The PDK used here is ASAP7 with modified .lib files: the timing, capacitance and power values were changed, while the .lef, .gds and wire RC files are unchanged. All results below are for the modified .lib, and differ from what the original PDK gives.

[src/rtl/eth_header_builder.sv]
// Purpose: serialise an Ethernet header (DA, SA, optional 802.1Q tag, EtherType) ahead of a payload stream, zero-padding to a minimum length.
// Latency: first header byte is valid the cycle after descriptor acceptance; payload is a combinational pass-through.
// Backpressure: tx_ready stalls the header/pad bytes (held stable) and is forwarded to pl_ready during payload.
module eth_header_builder #(
    parameter logic [15:0] VLAN_TPID = 16'h8100,
    parameter bit          PAD_EN    = 1'b1,
    parameter int          MIN_FRAME = 60
) (
    input  logic        clk,
    input  logic        rst,
    input  logic        hdr_valid,
    output logic        hdr_ready,
    input  logic [47:0] dst_mac,
    input  logic [47:0] src_mac,
    input  logic [1:0]  proto_sel,
    input  logic [15:0] raw_ethertype,
    input  logic        vlan_en,
    input  logic [15:0] vlan_tci,
    input  logic [7:0]  pl_data,
    input  logic        pl_valid,
    input  logic        pl_last,
    output logic        pl_ready,
    output logic [7:0]  tx_data,
    output logic        tx_valid,
    output logic        tx_last,
    input  logic        tx_ready,
    output logic        busy
);

    typedef enum logic [1:0] {
        IDLE    = 2'd0,
        HDR     = 2'd1,
        PAYLOAD = 2'd2,
        PAD     = 2'd3
    } state_t;

    // Index of the final frame byte when the frame is exactly MIN_FRAME long.
    localparam logic [10:0] MIN_M1  = 11'(MIN_FRAME - 1);
    localparam logic [10:0] CNT_MAX = 11'd2047;

    state_t       state_q;
    state_t       state_d;
    logic         hdr_ready_q;
    logic         hdr_acc;
    logic [4:0]   hdr_idx;
    logic [4:0]   hdr_last_idx;
    logic [10:0]  byte_cnt;
    logic         pad_needed;
    logic         tx_fire;

    logic [47:0]  dst_q;
    logic [47:0]  src_q;
    logic [15:0]  etype_q;
    logic [15:0]  tci_q;
    logic         vlan_q;
    logic [15:0]  etype_sel;

    logic [143:0] hdr_vec;
    logic [143:0] hdr_shift;
    logic [7:0]   hdr_byte;

    assign hdr_ready    = hdr_ready_q;
    assign busy         = (state_q != IDLE);
    assign tx_fire      = tx_valid && tx_ready;
    assign hdr_last_idx = vlan_q ? 5'd17 : 5'd13;
    // Padding is only required when the payload ends before the minimum-length byte.
    assign pad_needed   = PAD_EN && (byte_cnt < MIN_M1);

    // Resolve the EtherType from the protocol class at descriptor time.
    always_comb begin
        etype_sel = raw_ethertype;
        case (proto_sel)
            2'b00:   etype_sel = 16'h0800;
            2'b01:   etype_sel = 16'h86DD;
            2'b10:   etype_sel = 16'h0806;
            default: etype_sel = raw_ethertype;
        endcase
    end

    // Header laid out MSB-first; the current byte is the top byte after shifting by hdr_idx.
    always_comb begin
        if (vlan_q) begin
            hdr_vec = {dst_q, src_q, VLAN_TPID, tci_q, etype_q};
        end else begin
            hdr_vec = {dst_q, src_q, etype_q, 32'h0000_0000};
        end
        hdr_shift = hdr_vec << {hdr_idx, 3'b000};
        hdr_byte  = hdr_shift[143:136];
    end

    // Next-state and output decode.
    always_comb begin
        state_d  = state_q;
        hdr_acc  = 1'b0;
        tx_data  = 8'h00;
        tx_valid = 1'b0;
        tx_last  = 1'b0;
        pl_ready = 1'b0;
        case (state_q)
            IDLE: begin
                if (hdr_valid && hdr_ready_q) begin
                    hdr_acc = 1'b1;
                    state_d = HDR;
                end
            end
            HDR: begin
                tx_valid = 1'b1;
                tx_data  = hdr_byte;
                if (tx_ready && (hdr_idx == hdr_last_idx)) begin
                    state_d = PAYLOAD;
                end
            end
            PAYLOAD: begin
                tx_data  = pl_data;
                tx_valid = pl_valid;
                pl_ready = tx_ready;
                tx_last  = pl_last && !pad_needed;
                if (pl_valid && tx_ready && pl_last) begin
                    state_d = pad_needed ? PAD : IDLE;
                end
            end
            PAD: begin
                tx_valid = 1'b1;
                tx_data  = 8'h00;
                tx_last  = (byte_cnt == MIN_M1);
                if (tx_ready && (byte_cnt == MIN_M1)) begin
                    state_d = IDLE;
                end
            end
            default: state_d = IDLE;
        endcase
    end

    // State register; hdr_ready is registered so it stays low through reset and rises one edge later.
    always_ff @(posedge clk or posedge rst) begin
        if (rst) begin
            state_q     <= IDLE;
            hdr_ready_q <= 1'b0;
        end else begin
            state_q     <= state_d;
            hdr_ready_q <= (state_d == IDLE);
        end
    end

    // Header index and saturating frame byte counter.
    always_ff @(posedge clk or posedge rst) begin
        if (rst) begin
            hdr_idx  <= 5'd0;
            byte_cnt <= 11'd0;
        end else if (hdr_acc) begin
            hdr_idx  <= 5'd0;
            byte_cnt <= 11'd0;
        end else begin
            if ((state_q == HDR) && tx_ready) begin
                hdr_idx <= hdr_idx + 5'd1;
            end
            if (tx_fire && (byte_cnt != CNT_MAX)) begin
                byte_cnt <= byte_cnt + 11'd1;
            end
        end
    end

    // Descriptor capture on acceptance; held for the whole frame.
    always_ff @(posedge clk or posedge rst) begin
        if (rst) begin
            dst_q   <= 48'h0;
            src_q   <= 48'h0;
            etype_q <= 16'h0;
            tci_q   <= 16'h0;
            vlan_q  <= 1'b0;
        end else if (hdr_acc) begin
            dst_q   <= dst_mac;
            src_q   <= src_mac;
            etype_q <= etype_sel;
            tci_q   <= vlan_tci;
            vlan_q  <= vlan_en;
        end
    end

endmodule

[config.mk]
export PLATFORM = asap7
export DESIGN_NAME = eth_header_builder
export DESIGN_NICKNAME = d
export VERILOG_FILES = /design/src/rtl/eth_header_builder.sv
export SDC_FILE = /design/constraint.sdc
export NUM_CORES = 1
export LEC_CHECK = 0
export BC_NLDM_LIB_FILES = /design/modified/asap7sc7p5t_AO_RVT_FF_nldm_211120.lib /design/modified/asap7sc7p5t_INVBUF_RVT_FF_nldm_220122.lib /design/modified/asap7sc7p5t_OA_RVT_FF_nldm_211120.lib /design/modified/asap7sc7p5t_SIMPLE_RVT_FF_nldm_211120.lib /design/modified/asap7sc7p5t_SEQ_RVT_FF_nldm_220123.lib
export BUFFER_PORTS_ARGS = -buffer_cell BUFx2_ASAP7_75t_R
export CAP_MARGIN = 20
export CORE_MARGIN = 1
export CORE_UTILIZATION = 30
export CORNER = BC
export DETAILED_ROUTE_END_ITERATION = 10
export MAX_ROUTING_LAYER = M5
export PLACE_DENSITY_LB_ADDON = 0.05
export SLEW_MARGIN = 10
export SYNTH_ARGS = -nofsm -noshare
export SYNTH_HDL_FRONTEND = slang
export SYNTH_SLANG_ARGS = --single-unit
[constraint.sdc]
# times in ps, capacitances in fF
create_clock -name clk -period 670 [get_ports clk]
set_input_delay 0 -clock clk [delete_from_list [all_inputs] [get_ports clk]]
set_output_delay 0 -clock clk [all_outputs]
set_load 1 [all_outputs]
[asap7_excerpts/config.mk]
# Some lines of asap7/config.mk
# A value set with ?= is a default, which the design's own settings replace.
export DONT_USE_CELLS          = *x1p*_ASAP7* *xp*_ASAP7*
export DONT_USE_CELLS          += SDF* ICG*
export IO_PLACER_H             ?= M4
export IO_PLACER_V             ?= M5
export MIN_ROUTING_LAYER       ?= M2
export MIN_CLK_ROUTING_LAYER   ?= M4
export MAX_ROUTING_LAYER       ?= M7
[asap7_excerpts/tech.lef]
# Some lines of asap7/lef/asap7_tech_1x_201209.lef
LAYER M1
  TYPE ROUTING ;
  DIRECTION VERTICAL ;
  PITCH 0.036 ;
  WIDTH 0.018 ;
END M1
LAYER M2
  TYPE ROUTING ;
  DIRECTION HORIZONTAL ;
  WIDTH 0.018 ;
  PITCH 0.045 0.036 ;
END M2
LAYER M3
  TYPE ROUTING ;
  DIRECTION VERTICAL ;
  PITCH 0.036 ;
  WIDTH 0.018 ;
END M3
LAYER M4
  TYPE ROUTING ;
  DIRECTION HORIZONTAL ;
  PITCH 0.048 ;
  WIDTH 0.024 ;
END M4
LAYER M5
  TYPE ROUTING ;
  DIRECTION VERTICAL ;
  PITCH 0.048 ;
  WIDTH 0.024 ;
END M5
LAYER M6
  TYPE ROUTING ;
  DIRECTION HORIZONTAL ;
  PITCH 0.064 ;
  WIDTH 0.032 ;
END M6
LAYER M7
  TYPE ROUTING ;
  DIRECTION VERTICAL ;
  PITCH 0.064 ;
  WIDTH 0.032 ;
  TYPE ROUTING ;
  DIRECTION VERTICAL ;
END M7
# Some lines of asap7/lef/asap7sc7p5t_28_R_1x_220121a.lef
SITE asap7sc7p5t
  CLASS CORE ;
  SIZE 0.054 BY 0.270 ;
END asap7sc7p5t
[asap7_excerpts/setRC.tcl]
# Some lines of asap7/setRC.tcl
# Resistance in kohm and capacitance in fF, per um of wire. Final timing uses extracted values instead.
set_layer_rc -layer M2 -resistance 4.62311E-02 -capacitance 1.84542E-01
set_layer_rc -layer M3 -resistance 3.63251E-02 -capacitance 1.53955E-01
set_layer_rc -layer M4 -resistance 2.03083E-02 -capacitance 1.89434E-01
set_layer_rc -layer M5 -resistance 1.93005E-02 -capacitance 1.71593E-01
set_layer_rc -layer M6 -resistance 1.18619E-02 -capacitance 1.76146E-01
set_layer_rc -layer M7 -resistance 1.25311E-02 -capacitance 1.47030E-01
set_wire_rc -signal -resistance 3.23151E-02 -capacitance 1.73323E-01
set_wire_rc -clock -resistance 5.13971E-02 -capacitance 1.44549E-01
[asap7_excerpts/modified/cells.lib]
/* modified .lib: these are not the original PDK's values */
/* Excerpt of the modified library that the flow read. It holds, for a selection of cell families,
   the type with the most total area after synthesis. It also covers part of the worst setup path
   after layout. Some of that path's arcs have their delay table, with only the index points near
   the path's slews and loads. Where several tables fit an arc's edges, the slowest sets its delay;
   tables that set no delay on this path are left out. Further tables are examples, with their first
   few index points only. Units and nominal conditions, the same in each file, are given once.
   Everything else is left out. */
/* /design/modified/asap7sc7p5t_AO_RVT_FF_nldm_211120.lib (modified) */
library (asap7sc7p5t_AO_RVT_FF_nldm_211120) {
  delay_model : table_lookup;
  capacitive_load_unit (1,ff);
  leakage_power_unit : "1pW";
  time_unit : "1ps";
  voltage_unit : "1V";
  nom_voltage : 0.77;
  lu_table_template (delay_template_7x7_x1) {
    variable_1 : input_net_transition;
    variable_2 : total_output_net_capacitance;
  }
  cell (AO21x1_ASAP7_75t_R) {
    area : 0.08748;
    leakage_power () {
      value : 64.7919;
    }
    pin (Y) {
      direction : output;
      function : "(A1 * A2) + (B)";
      timing () {
        related_pin : "A1";
        timing_sense : positive_unate;
        timing_type : combinational;
        cell_rise (delay_template_7x7_x1) {
          index_1 ("5, 10, 20");
          index_2 ("0.72, 1.44");
          values ( \
            "9.96746, 11.8062", \
            "10.6772, 12.519", \
            "11.8522, 13.7277" \
          );
        }
      }
    }
    pin (A1) {
      direction : input;
      capacitance : 0.725409;
    }
    pin (A2) {
      direction : input;
      capacitance : 0.741982;
    }
    pin (B) {
      direction : input;
      capacitance : 0.742322;
    }
  }
}
/* /design/modified/asap7sc7p5t_INVBUF_RVT_FF_nldm_220122.lib (modified) */
library (asap7sc7p5t_INVBUF_RVT_FF_nldm_211120) {
  lu_table_template (delay_template_7x7_x1) {
    variable_1 : input_net_transition;
    variable_2 : total_output_net_capacitance;
  }
  cell (BUFx2_ASAP7_75t_R) {
    area : 0.0729;
    pin (Y) {
      direction : output;
      function : "A";
      timing () {
        related_pin : "A";
        timing_sense : positive_unate;
        timing_type : combinational;
        cell_fall (delay_template_7x7_x1) {
          index_1 ("5, 10");
          index_2 ("1.44, 2.88");
          values ( \
            "12.3235, 14.3571", \
            "13.8304, 15.8655" \
          );
        }
      }
    }
    pin (A) {
      direction : input;
      capacitance : 0.478945;
    }
  }
  cell (BUFx3_ASAP7_75t_R) {
    area : 0.08748;
    pin (Y) {
      direction : output;
      function : "A";
      timing () {
        related_pin : "A";
        timing_sense : positive_unate;
        timing_type : combinational;
        cell_fall (delay_template_7x7_x1) {
          index_1 ("160, 320");
          index_2 ("46.08, 92.16");
          values ( \
            "68.5488, 101.305", \
            "81.7492, 114.521" \
          );
        }
      }
    }
    pin (A) {
      direction : input;
      capacitance : 0.575616;
    }
  }
  cell (BUFx6f_ASAP7_75t_R) {
    area : 0.1458;
    leakage_power () {
      value : 169.605;
    }
    pin (Y) {
      direction : output;
      function : "A";
    }
    pin (A) {
      direction : input;
      capacitance : 1.10652;
    }
  }
  cell (INVx1_ASAP7_75t_R) {
    area : 0.04374;
    leakage_power () {
      value : 14.025;
    }
    pin (Y) {
      direction : output;
      function : "!A";
      timing () {
        related_pin : "A";
        timing_sense : negative_unate;
        timing_type : combinational;
        cell_rise (delay_template_7x7_x1) {
          index_1 ("5, 10, 20");
          index_2 ("0.72, 1.44");
          values ( \
            "4.01549, 5.54232", \
            "5.15819, 6.84248", \
            "6.77535, 9.01259" \
          );
        }
      }
    }
    pin (A) {
      direction : input;
      capacitance : 0.622182;
    }
  }
}
/* /design/modified/asap7sc7p5t_OA_RVT_FF_nldm_211120.lib (modified) */
library (asap7sc7p5t_OA_RVT_FF_nldm_211120) {
  lu_table_template (delay_template_7x7_x1) {
    variable_1 : input_net_transition;
    variable_2 : total_output_net_capacitance;
  }
  power_lut_template (power_template_7x7_x1) {
    variable_1 : input_transition_time;
    variable_2 : total_output_net_capacitance;
  }
  cell (OA21x2_ASAP7_75t_R) {
    area : 0.10206;
    leakage_power () {
      value : 60.3804;
    }
    pin (Y) {
      direction : output;
      function : "(A1 * B) + (A2 * B)";
      timing () {
        related_pin : "B";
        timing_sense : positive_unate;
        timing_type : combinational;
        when : "(A1 * A2)";
        cell_fall (delay_template_7x7_x1) {
          index_1 ("5, 10");
          index_2 ("1.44, 2.88");
          values ( \
            "9.84948, 11.4958", \
            "11.1668, 12.7927" \
          );
        }
      }
      internal_power () {
        related_pin : "B";
        when : "(!A1 * A2)";
        rise_power (power_template_7x7_x1) {
          index_1 ("5, 10, 20");
          index_2 ("1.44, 2.88");
          values ( \
            "0.225522, 0.235959", \
            "0.219394, 0.229138", \
            "0.214454, 0.221427" \
          );
        }
      }
    }
    pin (A1) {
      direction : input;
      capacitance : 0.599806;
    }
    pin (A2) {
      direction : input;
      capacitance : 0.629035;
    }
    pin (B) {
      direction : input;
      capacitance : 0.617231;
    }
  }
}
/* /design/modified/asap7sc7p5t_SIMPLE_RVT_FF_nldm_211120.lib (modified) */
library (asap7sc7p5t_SIMPLE_RVT_FF_nldm_250407) {
  lu_table_template (delay_template_7x7) {
    variable_1 : input_net_transition;
    variable_2 : total_output_net_capacitance;
  }
  power_lut_template (power_template_7x7) {
    variable_1 : input_transition_time;
    variable_2 : total_output_net_capacitance;
  }
  cell (AND2x2_ASAP7_75t_R) {
    area : 0.08748;
    cell_leakage_power : 74.9394;
    leakage_power () {
      value : 74.9394;
    }
    pin (Y) {
      direction : output;
      function : "(A * B)";
      timing () {
        related_pin : "A";
        timing_sense : positive_unate;
        timing_type : combinational;
        cell_rise (delay_template_7x7) {
          index_1 ("5, 10, 20");
          index_2 ("1.44, 2.88, 5.76");
          values ( \
            "12.9006, 15.1096, 18.9201", \
            "13.7617, 15.9686, 19.774", \
            "15.2984, 17.517, 21.3338" \
          );
        }
      }
    }
    pin (A) {
      direction : input;
      capacitance : 0.554216;
    }
    pin (B) {
      direction : input;
      capacitance : 0.565471;
    }
  }
  cell (NAND2x1_ASAP7_75t_R) {
    area : 0.08748;
    cell_leakage_power : 57.688;
    leakage_power () {
      value : 57.688;
    }
    pin (Y) {
      direction : output;
      function : "(!A) + (!B)";
      internal_power () {
        related_pin : "B";
        rise_power (power_template_7x7) {
          index_1 ("5, 10, 20");
          index_2 ("0.72, 1.44, 2.88");
          values ( \
            "0.305611, 0.334131, 0.360227", \
            "0.278735, 0.303479, 0.332261", \
            "0.269234, 0.284037, 0.303896" \
          );
        }
      }
    }
    pin (A) {
      direction : input;
      capacitance : 1.14372;
    }
    pin (B) {
      direction : input;
      capacitance : 1.14538;
    }
  }
  cell (NAND2x2_ASAP7_75t_R) {
    area : 0.1458;
    pin (Y) {
      direction : output;
      function : "(!A) + (!B)";
      timing () {
        related_pin : "A";
        timing_sense : negative_unate;
        timing_type : combinational;
        cell_fall (delay_template_7x7) {
          index_1 ("40, 80");
          index_2 ("1.44, 2.88, 5.76");
          values ( \
            "7.42956, 9.51275, 12.9641", \
            "8.25499, 11.0725, 15.6442" \
          );
        }
      }
    }
    pin (A) {
      direction : input;
      capacitance : 2.22504;
    }
    pin (B) {
      direction : input;
      capacitance : 2.35507;
    }
  }
  cell (NOR2x1_ASAP7_75t_R) {
    area : 0.08748;
    cell_leakage_power : 21.5603;
    leakage_power () {
      value : 21.5603;
    }
    pin (Y) {
      direction : output;
      function : "(!A * !B)";
      timing () {
        related_pin : "A";
        timing_sense : negative_unate;
        timing_type : combinational;
        cell_rise (delay_template_7x7) {
          index_1 ("5, 10, 20");
          index_2 ("0.72, 1.44, 2.88");
          values ( \
            "4.53052, 5.7919, 8.25898", \
            "5.3443, 6.64594, 9.12536", \
            "6.39271, 7.94462, 10.6997" \
          );
        }
      }
    }
    pin (A) {
      direction : input;
      capacitance : 1.11123;
    }
    pin (B) {
      direction : input;
      capacitance : 1.12627;
    }
  }
  cell (OR2x2_ASAP7_75t_R) {
    area : 0.08748;
    cell_leakage_power : 86.5072;
    leakage_power () {
      value : 86.5072;
    }
    pin (Y) {
      direction : output;
      function : "(A) + (B)";
      timing () {
        related_pin : "B";
        timing_sense : positive_unate;
        timing_type : combinational;
        cell_fall (delay_template_7x7) {
          index_1 ("40, 80, 160");
          index_2 ("1.44, 2.88");
          values ( \
            "21.0453, 23.1426", \
            "26.3285, 28.5312", \
            "33.6558, 36.0791" \
          );
        }
      }
    }
    pin (A) {
      direction : input;
      capacitance : 0.591343;
    }
    pin (B) {
      direction : input;
      capacitance : 0.589203;
    }
  }
  cell (OR3x4_ASAP7_75t_R) {
    area : 0.13122;
    pin (Y) {
      direction : output;
      function : "(A) + (B) + (C)";
      timing () {
        related_pin : "C";
        timing_sense : positive_unate;
        timing_type : combinational;
        cell_fall (delay_template_7x7) {
          index_1 ("10, 20");
          index_2 ("46.08, 92.16");
          values ( \
            "56.4351, 79.5737", \
            "57.8289, 81.0183" \
          );
        }
      }
    }
    pin (A) {
      direction : input;
      capacitance : 0.67408;
    }
    pin (B) {
      direction : input;
      capacitance : 0.631709;
    }
    pin (C) {
      direction : input;
      capacitance : 0.661542;
    }
  }
  cell (TIEHIx1_ASAP7_75t_R) {
    area : 0.04374;
    cell_leakage_power : 0.371884;
    leakage_power () {
      value : 0.371884;
    }
    pin (H) {
      direction : output;
      function : "1";
    }
  }
  cell (XNOR2x2_ASAP7_75t_R) {
    area : 0.16038;
    cell_leakage_power : 80.2698;
    leakage_power () {
      value : 80.2698;
    }
    pin (Y) {
      direction : output;
      function : "(A * B) + (!A * !B)";
      timing () {
        related_pin : "A";
        timing_sense : non_unate;
        timing_type : combinational;
        cell_rise (delay_template_7x7) {
          index_1 ("5, 10, 20");
          index_2 ("1.44, 2.88, 5.76");
          values ( \
            "15.5515, 17.252, 20.3051", \
            "16.418, 18.1226, 21.1727", \
            "17.9347, 19.6371, 22.695" \
          );
        }
      }
    }
    pin (A) {
      direction : input;
      capacitance : 0.974016;
    }
    pin (B) {
      direction : input;
      capacitance : 0.912906;
    }
  }
}
/* /design/modified/asap7sc7p5t_SEQ_RVT_FF_nldm_220123.lib (modified) */
library (asap7sc7p5t_SEQ_RVT_FF_nldm_220123) {
  lu_table_template (delay_template_7x7) {
    variable_1 : input_net_transition;
    variable_2 : total_output_net_capacitance;
  }
  power_lut_template (passive_power_template_7x1) {
    variable_1 : input_transition_time;
  }
  cell (DFFASRHQNx1_ASAP7_75t_R) {
    area : 0.37908;
    leakage_power () {
      value : 116.309;
    }
    pin (QN) {
      direction : output;
      function : "IQN";
      timing () {
        related_pin : "CLK";
        timing_sense : non_unate;
        timing_type : rising_edge;
        cell_rise (delay_template_7x7) {
          index_1 ("10, 20, 40");
          index_2 ("5.76, 11.52, 23.04");
          values ( \
            "51.1834, 65.8684, 93.207", \
            "53.5959, 68.2754, 95.6145", \
            "57.0915, 71.765, 99.1211" \
          );
        }
      }
    }
    pin (CLK) {
      direction : input;
      capacitance : 0.593719;
      internal_power () {
        when : "(!D * !RESETN * !SETN * !QN)";
        rise_power (passive_power_template_7x1) {
          index_1 ("5, 10");
          values ( \
            "0.42816, 0.421965" \
          );
        }
      }
    }
    pin (D) {
      direction : input;
      capacitance : 0.735646;
    }
    pin (RESETN) {
      direction : input;
      capacitance : 0.947433;
    }
    pin (SETN) {
      direction : input;
      capacitance : 1.37406;
    }
    ff (IQN,IQNN) {
      clear : "!SETN";
      clocked_on : "CLK";
      next_state : "!D";
      preset : "!RESETN";
    }
  }
}
The following results are with the modified .lib, not the original.
# ---- After elaboration in Yosys (flattened, before gate mapping)
# Cells that the tools add are included.
dict set report classes {
  muxes 19
  shifts 1
  magnitude_cmp 1
  add_sub_neg 2
  reduce_logical 17
  n_eq_ne 8
}
# cell count
set op_table {}
lappend op_table {{$shl 144x8->144} 1}
lappend op_table {{$mux 48} 1}
lappend op_table {{$pmux 16 s3} 1}
lappend op_table {{$mux 11} 2}
lappend op_table {{$pmux 8 s2} 1}
lappend op_table {{$mux 5} 3}
lappend op_table {{$add 11x1->11 const B} 1}
lappend op_table {{$eq 11x6->1 const B} 1}
lappend op_table {{$lt 11x6->1 const B} 1}
lappend op_table {{$ne 11x11->1 const B} 1}
lappend op_table {{$mux 2} 5}
lappend op_table {{$logic_and 1x1->1} 9}
lappend op_table {{$pmux 2 s4} 1}
lappend op_table {{$eq 2x2->1 const B} 3}
lappend op_table {{$logic_not 2->1} 3}
lappend op_table {{$reduce_bool 2->1} 3}
lappend op_table {{$add 5x1->5 const B} 1}
lappend op_table {{$eq 5x5->1} 1}
lappend op_table {{$eq 2x1->1 const B} 2}
lappend op_table {{$pmux 1 s2} 2}
lappend op_table {{$mux 1} 3}
lappend op_table {{$reduce_or 2->1} 1}
lappend op_table {{$logic_not 1->1} 1}
dict set report word_totals {
  regBits 148
  word_cells 57
}

# ---- Logic depth before layout (Yosys ltp)
dict set report logic_depth {
  word_depth 7
  depth_mapped 8
  depth_no_buf 6
}

# ---- Worst setup path before layout
# Ideal clock, no wire load.
dict set report synth_timing {
  path_kind {register to register}
  start {register byte_cnt[8]}
  end {register hdr_ready_q, in the netlist hdr_ready}
  n_path_buf 0
  arrival_time_ps 148.3
  slack_ps 508.5
  stages_incl_launch_ff 6
  cell_sequence {DFFASRHQNx1 AND5x2 AND5x2 AOI211x1 NOR2x1 AND4x2}
}
dict set report synth_via {
  elab_chain_len 5
}
# element line_no
set synth_rtl {}
lappend synth_rtl {{start: declaration} 47} ;# logic [10:0] byte_cnt;
lappend synth_rtl {{start signal: assignment} 158} ;# byte_cnt <= byte_cnt + 11'd1;
lappend synth_rtl {{$lt 11x6->1 / $eq 11x6->1 (equally long branches)} {67, 126}}
lappend synth_rtl {{$mux 2 / $logic_and 1x1->1 (equally long branches)} {119, 126}}
lappend synth_rtl {{$mux 2 (on tied branches)} {118, 126}}
lappend synth_rtl {{$pmux 2 s4 (*)} 99} ;# case (state_q)
lappend synth_rtl {{$logic_not 2->1 (*)} 141} ;# hdr_ready_q <= (state_d == IDLE);
lappend synth_rtl {{end signal: assignment} 141}
lappend synth_rtl {{end: declaration} 43} ;# logic hdr_ready_q;
# Mark *: on every way between the ends. The rest lies on a longest branch, timed or not.
# A chain may end at the register's enable or synchronous reset.

# ---- Final worst setup path
dict set report layout_timing {
  start {register state_q[1]}
  end {register dst_q[3]}
}
dict set report layout_via {
  elab_chain_len 2
}
# element line_no
set layout_rtl {}
lappend layout_rtl {{start: declaration} 41} ;# state_t state_q;
lappend layout_rtl {{start signal: assignment} 140} ;# state_q <= state_d;
lappend layout_rtl {{$logic_not 2->1} 99}
lappend layout_rtl {{$mux 1} 99}
lappend layout_rtl {{end signal: assignment} 172} ;# dst_q <= dst_mac;
lappend layout_rtl {{end: declaration} 51} ;# logic [47:0] dst_q;
# No other way between the ends.

# ---- Use of the excerpt's cells after synthesis
# cell count total_area_um2
set synth_cell_usage {}
lappend synth_cell_usage {DFFASRHQNx1 148 56.104}
lappend synth_cell_usage {OA21x2 135 13.778}
lappend synth_cell_usage {NAND2x1 135 11.810}
lappend synth_cell_usage {AO21x1 45 3.937}
lappend synth_cell_usage {OR2x2 36 3.149}
lappend synth_cell_usage {INVx1 65 2.843}
lappend synth_cell_usage {AND2x2 29 2.537}
lappend synth_cell_usage {BUFx6f 16 2.333}
lappend synth_cell_usage {BUFx2 28 2.041}
lappend synth_cell_usage {BUFx3 15 1.312}
lappend synth_cell_usage {NOR2x1 10 0.875}
lappend synth_cell_usage {XNOR2x2 4 0.642}
lappend synth_cell_usage {NAND2x2 1 0.146}
lappend synth_cell_usage {TIEHIx1 1 0.044}
lappend synth_cell_usage {{types not in the excerpt (22)} 155 18.196}
lappend synth_cell_usage {total 823 119.746}

# ---- Worst setup path after layout, arc by arc
# With extracted wires. A load is pins plus wire; the timer also models wire resistance, so a delay can differ from the table's value at that load.
dict set report layout_path_start {
  path_kind {register to register}
  launch_clock_arrival_ps 55.4
}
# cell pins edges input_wire_delay_ps in_slew_ps output_load_fF arc_delay_ps
set layout_arcs {}
lappend layout_arcs {DFFASRHQNx1 {CLK to QN} {rise to rise} 0.0 11.4 13.14 69.5}
lappend layout_arcs {NAND2x2 {A to Y} {rise to fall} 1.4 78.9 1.40 8.1}
lappend layout_arcs {OR3x4 {C to Y} {fall to fall} 0.1 12.4 77.67 37.6}
lappend layout_arcs {BUFx3 {A to Y} {fall to fall} 71.3 242.9 57.71 61.7}
lappend layout_arcs {OR2x2 {B to Y} {fall to fall} 37.0 150.1 0.52 31.2}
lappend layout_arcs {BUFx2 {A to Y} {fall to fall} 0.0 8.4 0.74 12.4}
lappend layout_arcs {OA21x2 {B to Y} {fall to fall} 0.1 4.8 0.67 8.9}
lappend layout_arcs {BUFx2 {A to Y} {fall to fall} 0.1 6.9 0.85 12.1}
dict set report layout_path_end {
  arrival_time_ps 406.9
  required_time_ps 720.0
  slack_ps 313.1
}

The following results are with the modified .lib, not the original.
==> out/metrics.cfg <==
[power]
vdd_drop_max_uv=2544
internal_power_mw=0.7500
cellPowerDensity_nw_per_um2=5441
net_switching_power_of_the_design_mw=0.2397
seq_power_share=0.382
comb_power_share=0.229
totalPowerFinal_mw=0.9898
clock_power_frac=0.389
switching_share=0.2422
total_leakage_power_nw=70.04

[finish]
final_layout_size_suffix_gt1_frac=0.6132
area.growth.synth_to_final_pct=51.92
final_net_count=1790
utilization=0.4632
antennaDiodeCount=0
multi_input_gate_area_in_the_final_layout_sq_um=54.44
fillers=2200
sequential_cell_area_sq_um=56.10

[yosys]
synth.top_cell.area_share=0.4685
netlist_area_sq_um=119.7
ys_dominant_reg_cell=DFFASRHQNx1
synth-simple-area-share=0.2036
avgSynthCellArea_sq_um=0.1455
yosys.area.top_type=DFFASRHQNx1
synth_comb_area_leader=compound AO/OA/AOI/OAI gates
synth_compound_area_frac=0.2427
async_reset_ff_frac=1.000
synth_warn=1
adder_cell_share_of_the_synthesized_area=0
ys_top_cells_by_area=DFFASRHQNx1 (47%), OA21x2 (12%), NAND2x1 (9.9%), OA211x2 (4.7%), AO21x1 (3.3%)
synth-seq-cells=148
xor_xnor_cell_area_share_of_the_yosys_netlist=0.008036
synth.cells.most_frequent=DFFASRHQNx1 (148), NAND2x1 (135), OA21x2 (135)
synth.yosys.seq_area_share=0.4685
syn-instance-count=823
yosys.cell_count.top_type=DFFASRHQNx1
synth_cell_type_count=36

[critical_path]
crit_path_end=dst_q[3]
critical_path.startpoint_type=flop
cpPeakStageDelay_ps=69
worst-path-stages=7
critPathLaunch=state_q[1]
required_ps=720
crit_path_slowest_cell=DFFASRHQNx1
ff2ff_path_depth=7
cp_common_cell=BUFx2
crit_chain=NAND2x2 -> OR3x4 -> BUFx3 -> OR2x2 -> BUFx2 -> OA21x2 -> BUFx2
timing.critical_path.fanout_max=84
category_of_the_worst_setup_path_capture_point=flop
critPathTopFamily=buffers and inverters
regToRegStartpoint=state_q[1]
timing.critical_path.arrival_ps=407
rr_endpoint=dst_q[3]
path_buf_inv=3
worst-r2r-setup-slack_ps=313
worst-setup-path-type=flop to flop

[detailed_routing]
drt-wirelength-per-cell_microns=1.974
dr_total_vias=10930
drc=0
ant_nets=0
drt_iter0_drc=256
drt_first_pass_iters=4
drt-total-wl_microns=3559
routed_via_density=6.061

[clock_network]
cts_resized=0
cts-root-buf=BUFx4
postCtsHoldBufs=251
clkLatencyLatePin_ps=55
cts_tree=done
tritoncts_num_sinks=148
cts_buffer_depth=2
clkSlewWorstSetupHoldPaths_ps=11
cts_setup_buffers=0
htree_num_levels=4
tritoncts.num_buffers=17

[run]
max_cap_viol_count=0

[timing]
min_period_over_period=0.5327
maxSlewViolCount=0
fin_setup_tns_ps=0
timing.hold.ws_ps=-11.72
max_slew.worst_pin.slew_ps=308.7
report.final.setup_viol=0
timing_hold_violations_final=36
rsz0062_at_grt=false
timing.final.crit_period_ps=356.9
timing.fmax_ghz=2.802
slew_hr=0.03519
worst_clock_skew_ps=3.556

[die]
num_rows=73
floorplan.die.height_microns=21.98
floorplan.die_area_sq_um=483.0
floorplan.io_pins=158
initial_utilization=0.3049
design.core.area_sq_um=392.7
die_w_microns=21.98

[global_routing]
wire_length_of_the_first_global_routing_pass_microns=5119
globalRouteOverflowTotal=0
grt_util_all_layers=0.1116
grt_start_max_net_pins=85
first_global_vias=9118

[placed_design]
globalplace.congestion=0.5970
place_hpwl_microns=2325
port_buffers=157

[min_path]
hold_path_class=input port to flop

[outcome]
status=finished with violations
violated_checks=hold timing

-- routing by layer --
layer  track usage  wire, microns  part of all wire
M2          0.2148           1538              0.43
M4         0.02480            214             0.060
M3          0.1607           1711              0.48
M6               -              0                 0
M7               -              0                 0
M5         0.02050             95             0.027
-- cell type report --
type	instances	share of cell area
Tap cell	146	0.02340
Timing Repair Buffer	718	0.2916
Multi-Input combinational cell	544	0.2993
Tie cell	148	0.03559
Clock buffer	22	0.02172
Clock inverter	9	0.003286
Sequential cell	148	0.3084
Inverter	68	0.01675
-- tightest hold or removal path: stages --
cell	delay, ps
BUFx2	9
BUFx2	11
BUFx2	11
OA21x2	12
BUFx2	11
-- power groups by stage --
stage / Sequential [mW] / Clock, mW / Combinational (mW)
floorplan: 0.382 / 0 / 0.125
global placement: 0.386 / 0 / 0.150
detailed placement: 0.385 / 0 / 0.152
CTS: 0.378 / 0.390 / 0.192
global route: 0.380 / 0.400 / 0.237
finish: 0.378 / 0.385 / 0.227
-- state kept, by name, indices dropped and copies added, names as in the netlist --
name / cells
state_q: 2
byte_cnt: 11
hdr_ready: 1
dst_q: 48
hdr_idx: 5
vlan_q: 1
tci_q: 16
etype_q: 16
src_q: 48
-- through the flow --
step	std cells	worst slack (ps)	instance area (sq um)	hold slack, ps
after floorplan	970	412.7	126.2	2.971
after global placement	1217	387.9	136.4	13.32
after detailed placement	1219	391.3	137.1	12.61
after CTS	1501	371.7	159.9	-38.39
after global routing	1803	316.2	181.9	-14.71
final	1803	313.1	181.9	-11.72
-- how the worst min path moves through the flow --
stage	from	endpoint	slack, ps	cells after the start
CTS	raw_ethertype[13]	etype_q[13]	-38	3
finish	dst_mac[40]	dst_q[40]	-12	5
global placement	dst_mac[15]	dst_q[15]	13	2
floorplan	dst_mac[0]	dst_q[0]	3	1
global route	vlan_tci[10]	tci_q[10]	-15	5
detailed placement	rst	etype_q[13]	13	2
-- cell families after synthesis --
| family | after synthesis |
|---|---|
| AND/OR/NAND/NOR | 269 |
| other | 1 |
| AO/OA/AOI/OAI | 269 |
| buffers and inverters | 130 |
| flip-flops | 148 |
| XOR/XNOR | 6 |
-- layout by cell type (no fill, tap or decap), types with 5 or more instances in the layout --
master / count
BUFx2: 710
DFFASRHQNx1: 148
TIEHIx1: 148
OA21x2: 135
NAND2x1: 135
INVx1: 64
OA211x2: 48
AO21x1: 45
OR2x2: 36
AND2x2: 29
AND3x1: 17
OR3x1: 17
BUFx10: 16
AO32x1: 14
NOR2x1: 10
AND4x1: 9
INVx2: 8
OAI21x1: 8
AOI221x1: 7
AO221x1: 6
BUFx5: 5
Power figures use the tool's default switching activity.
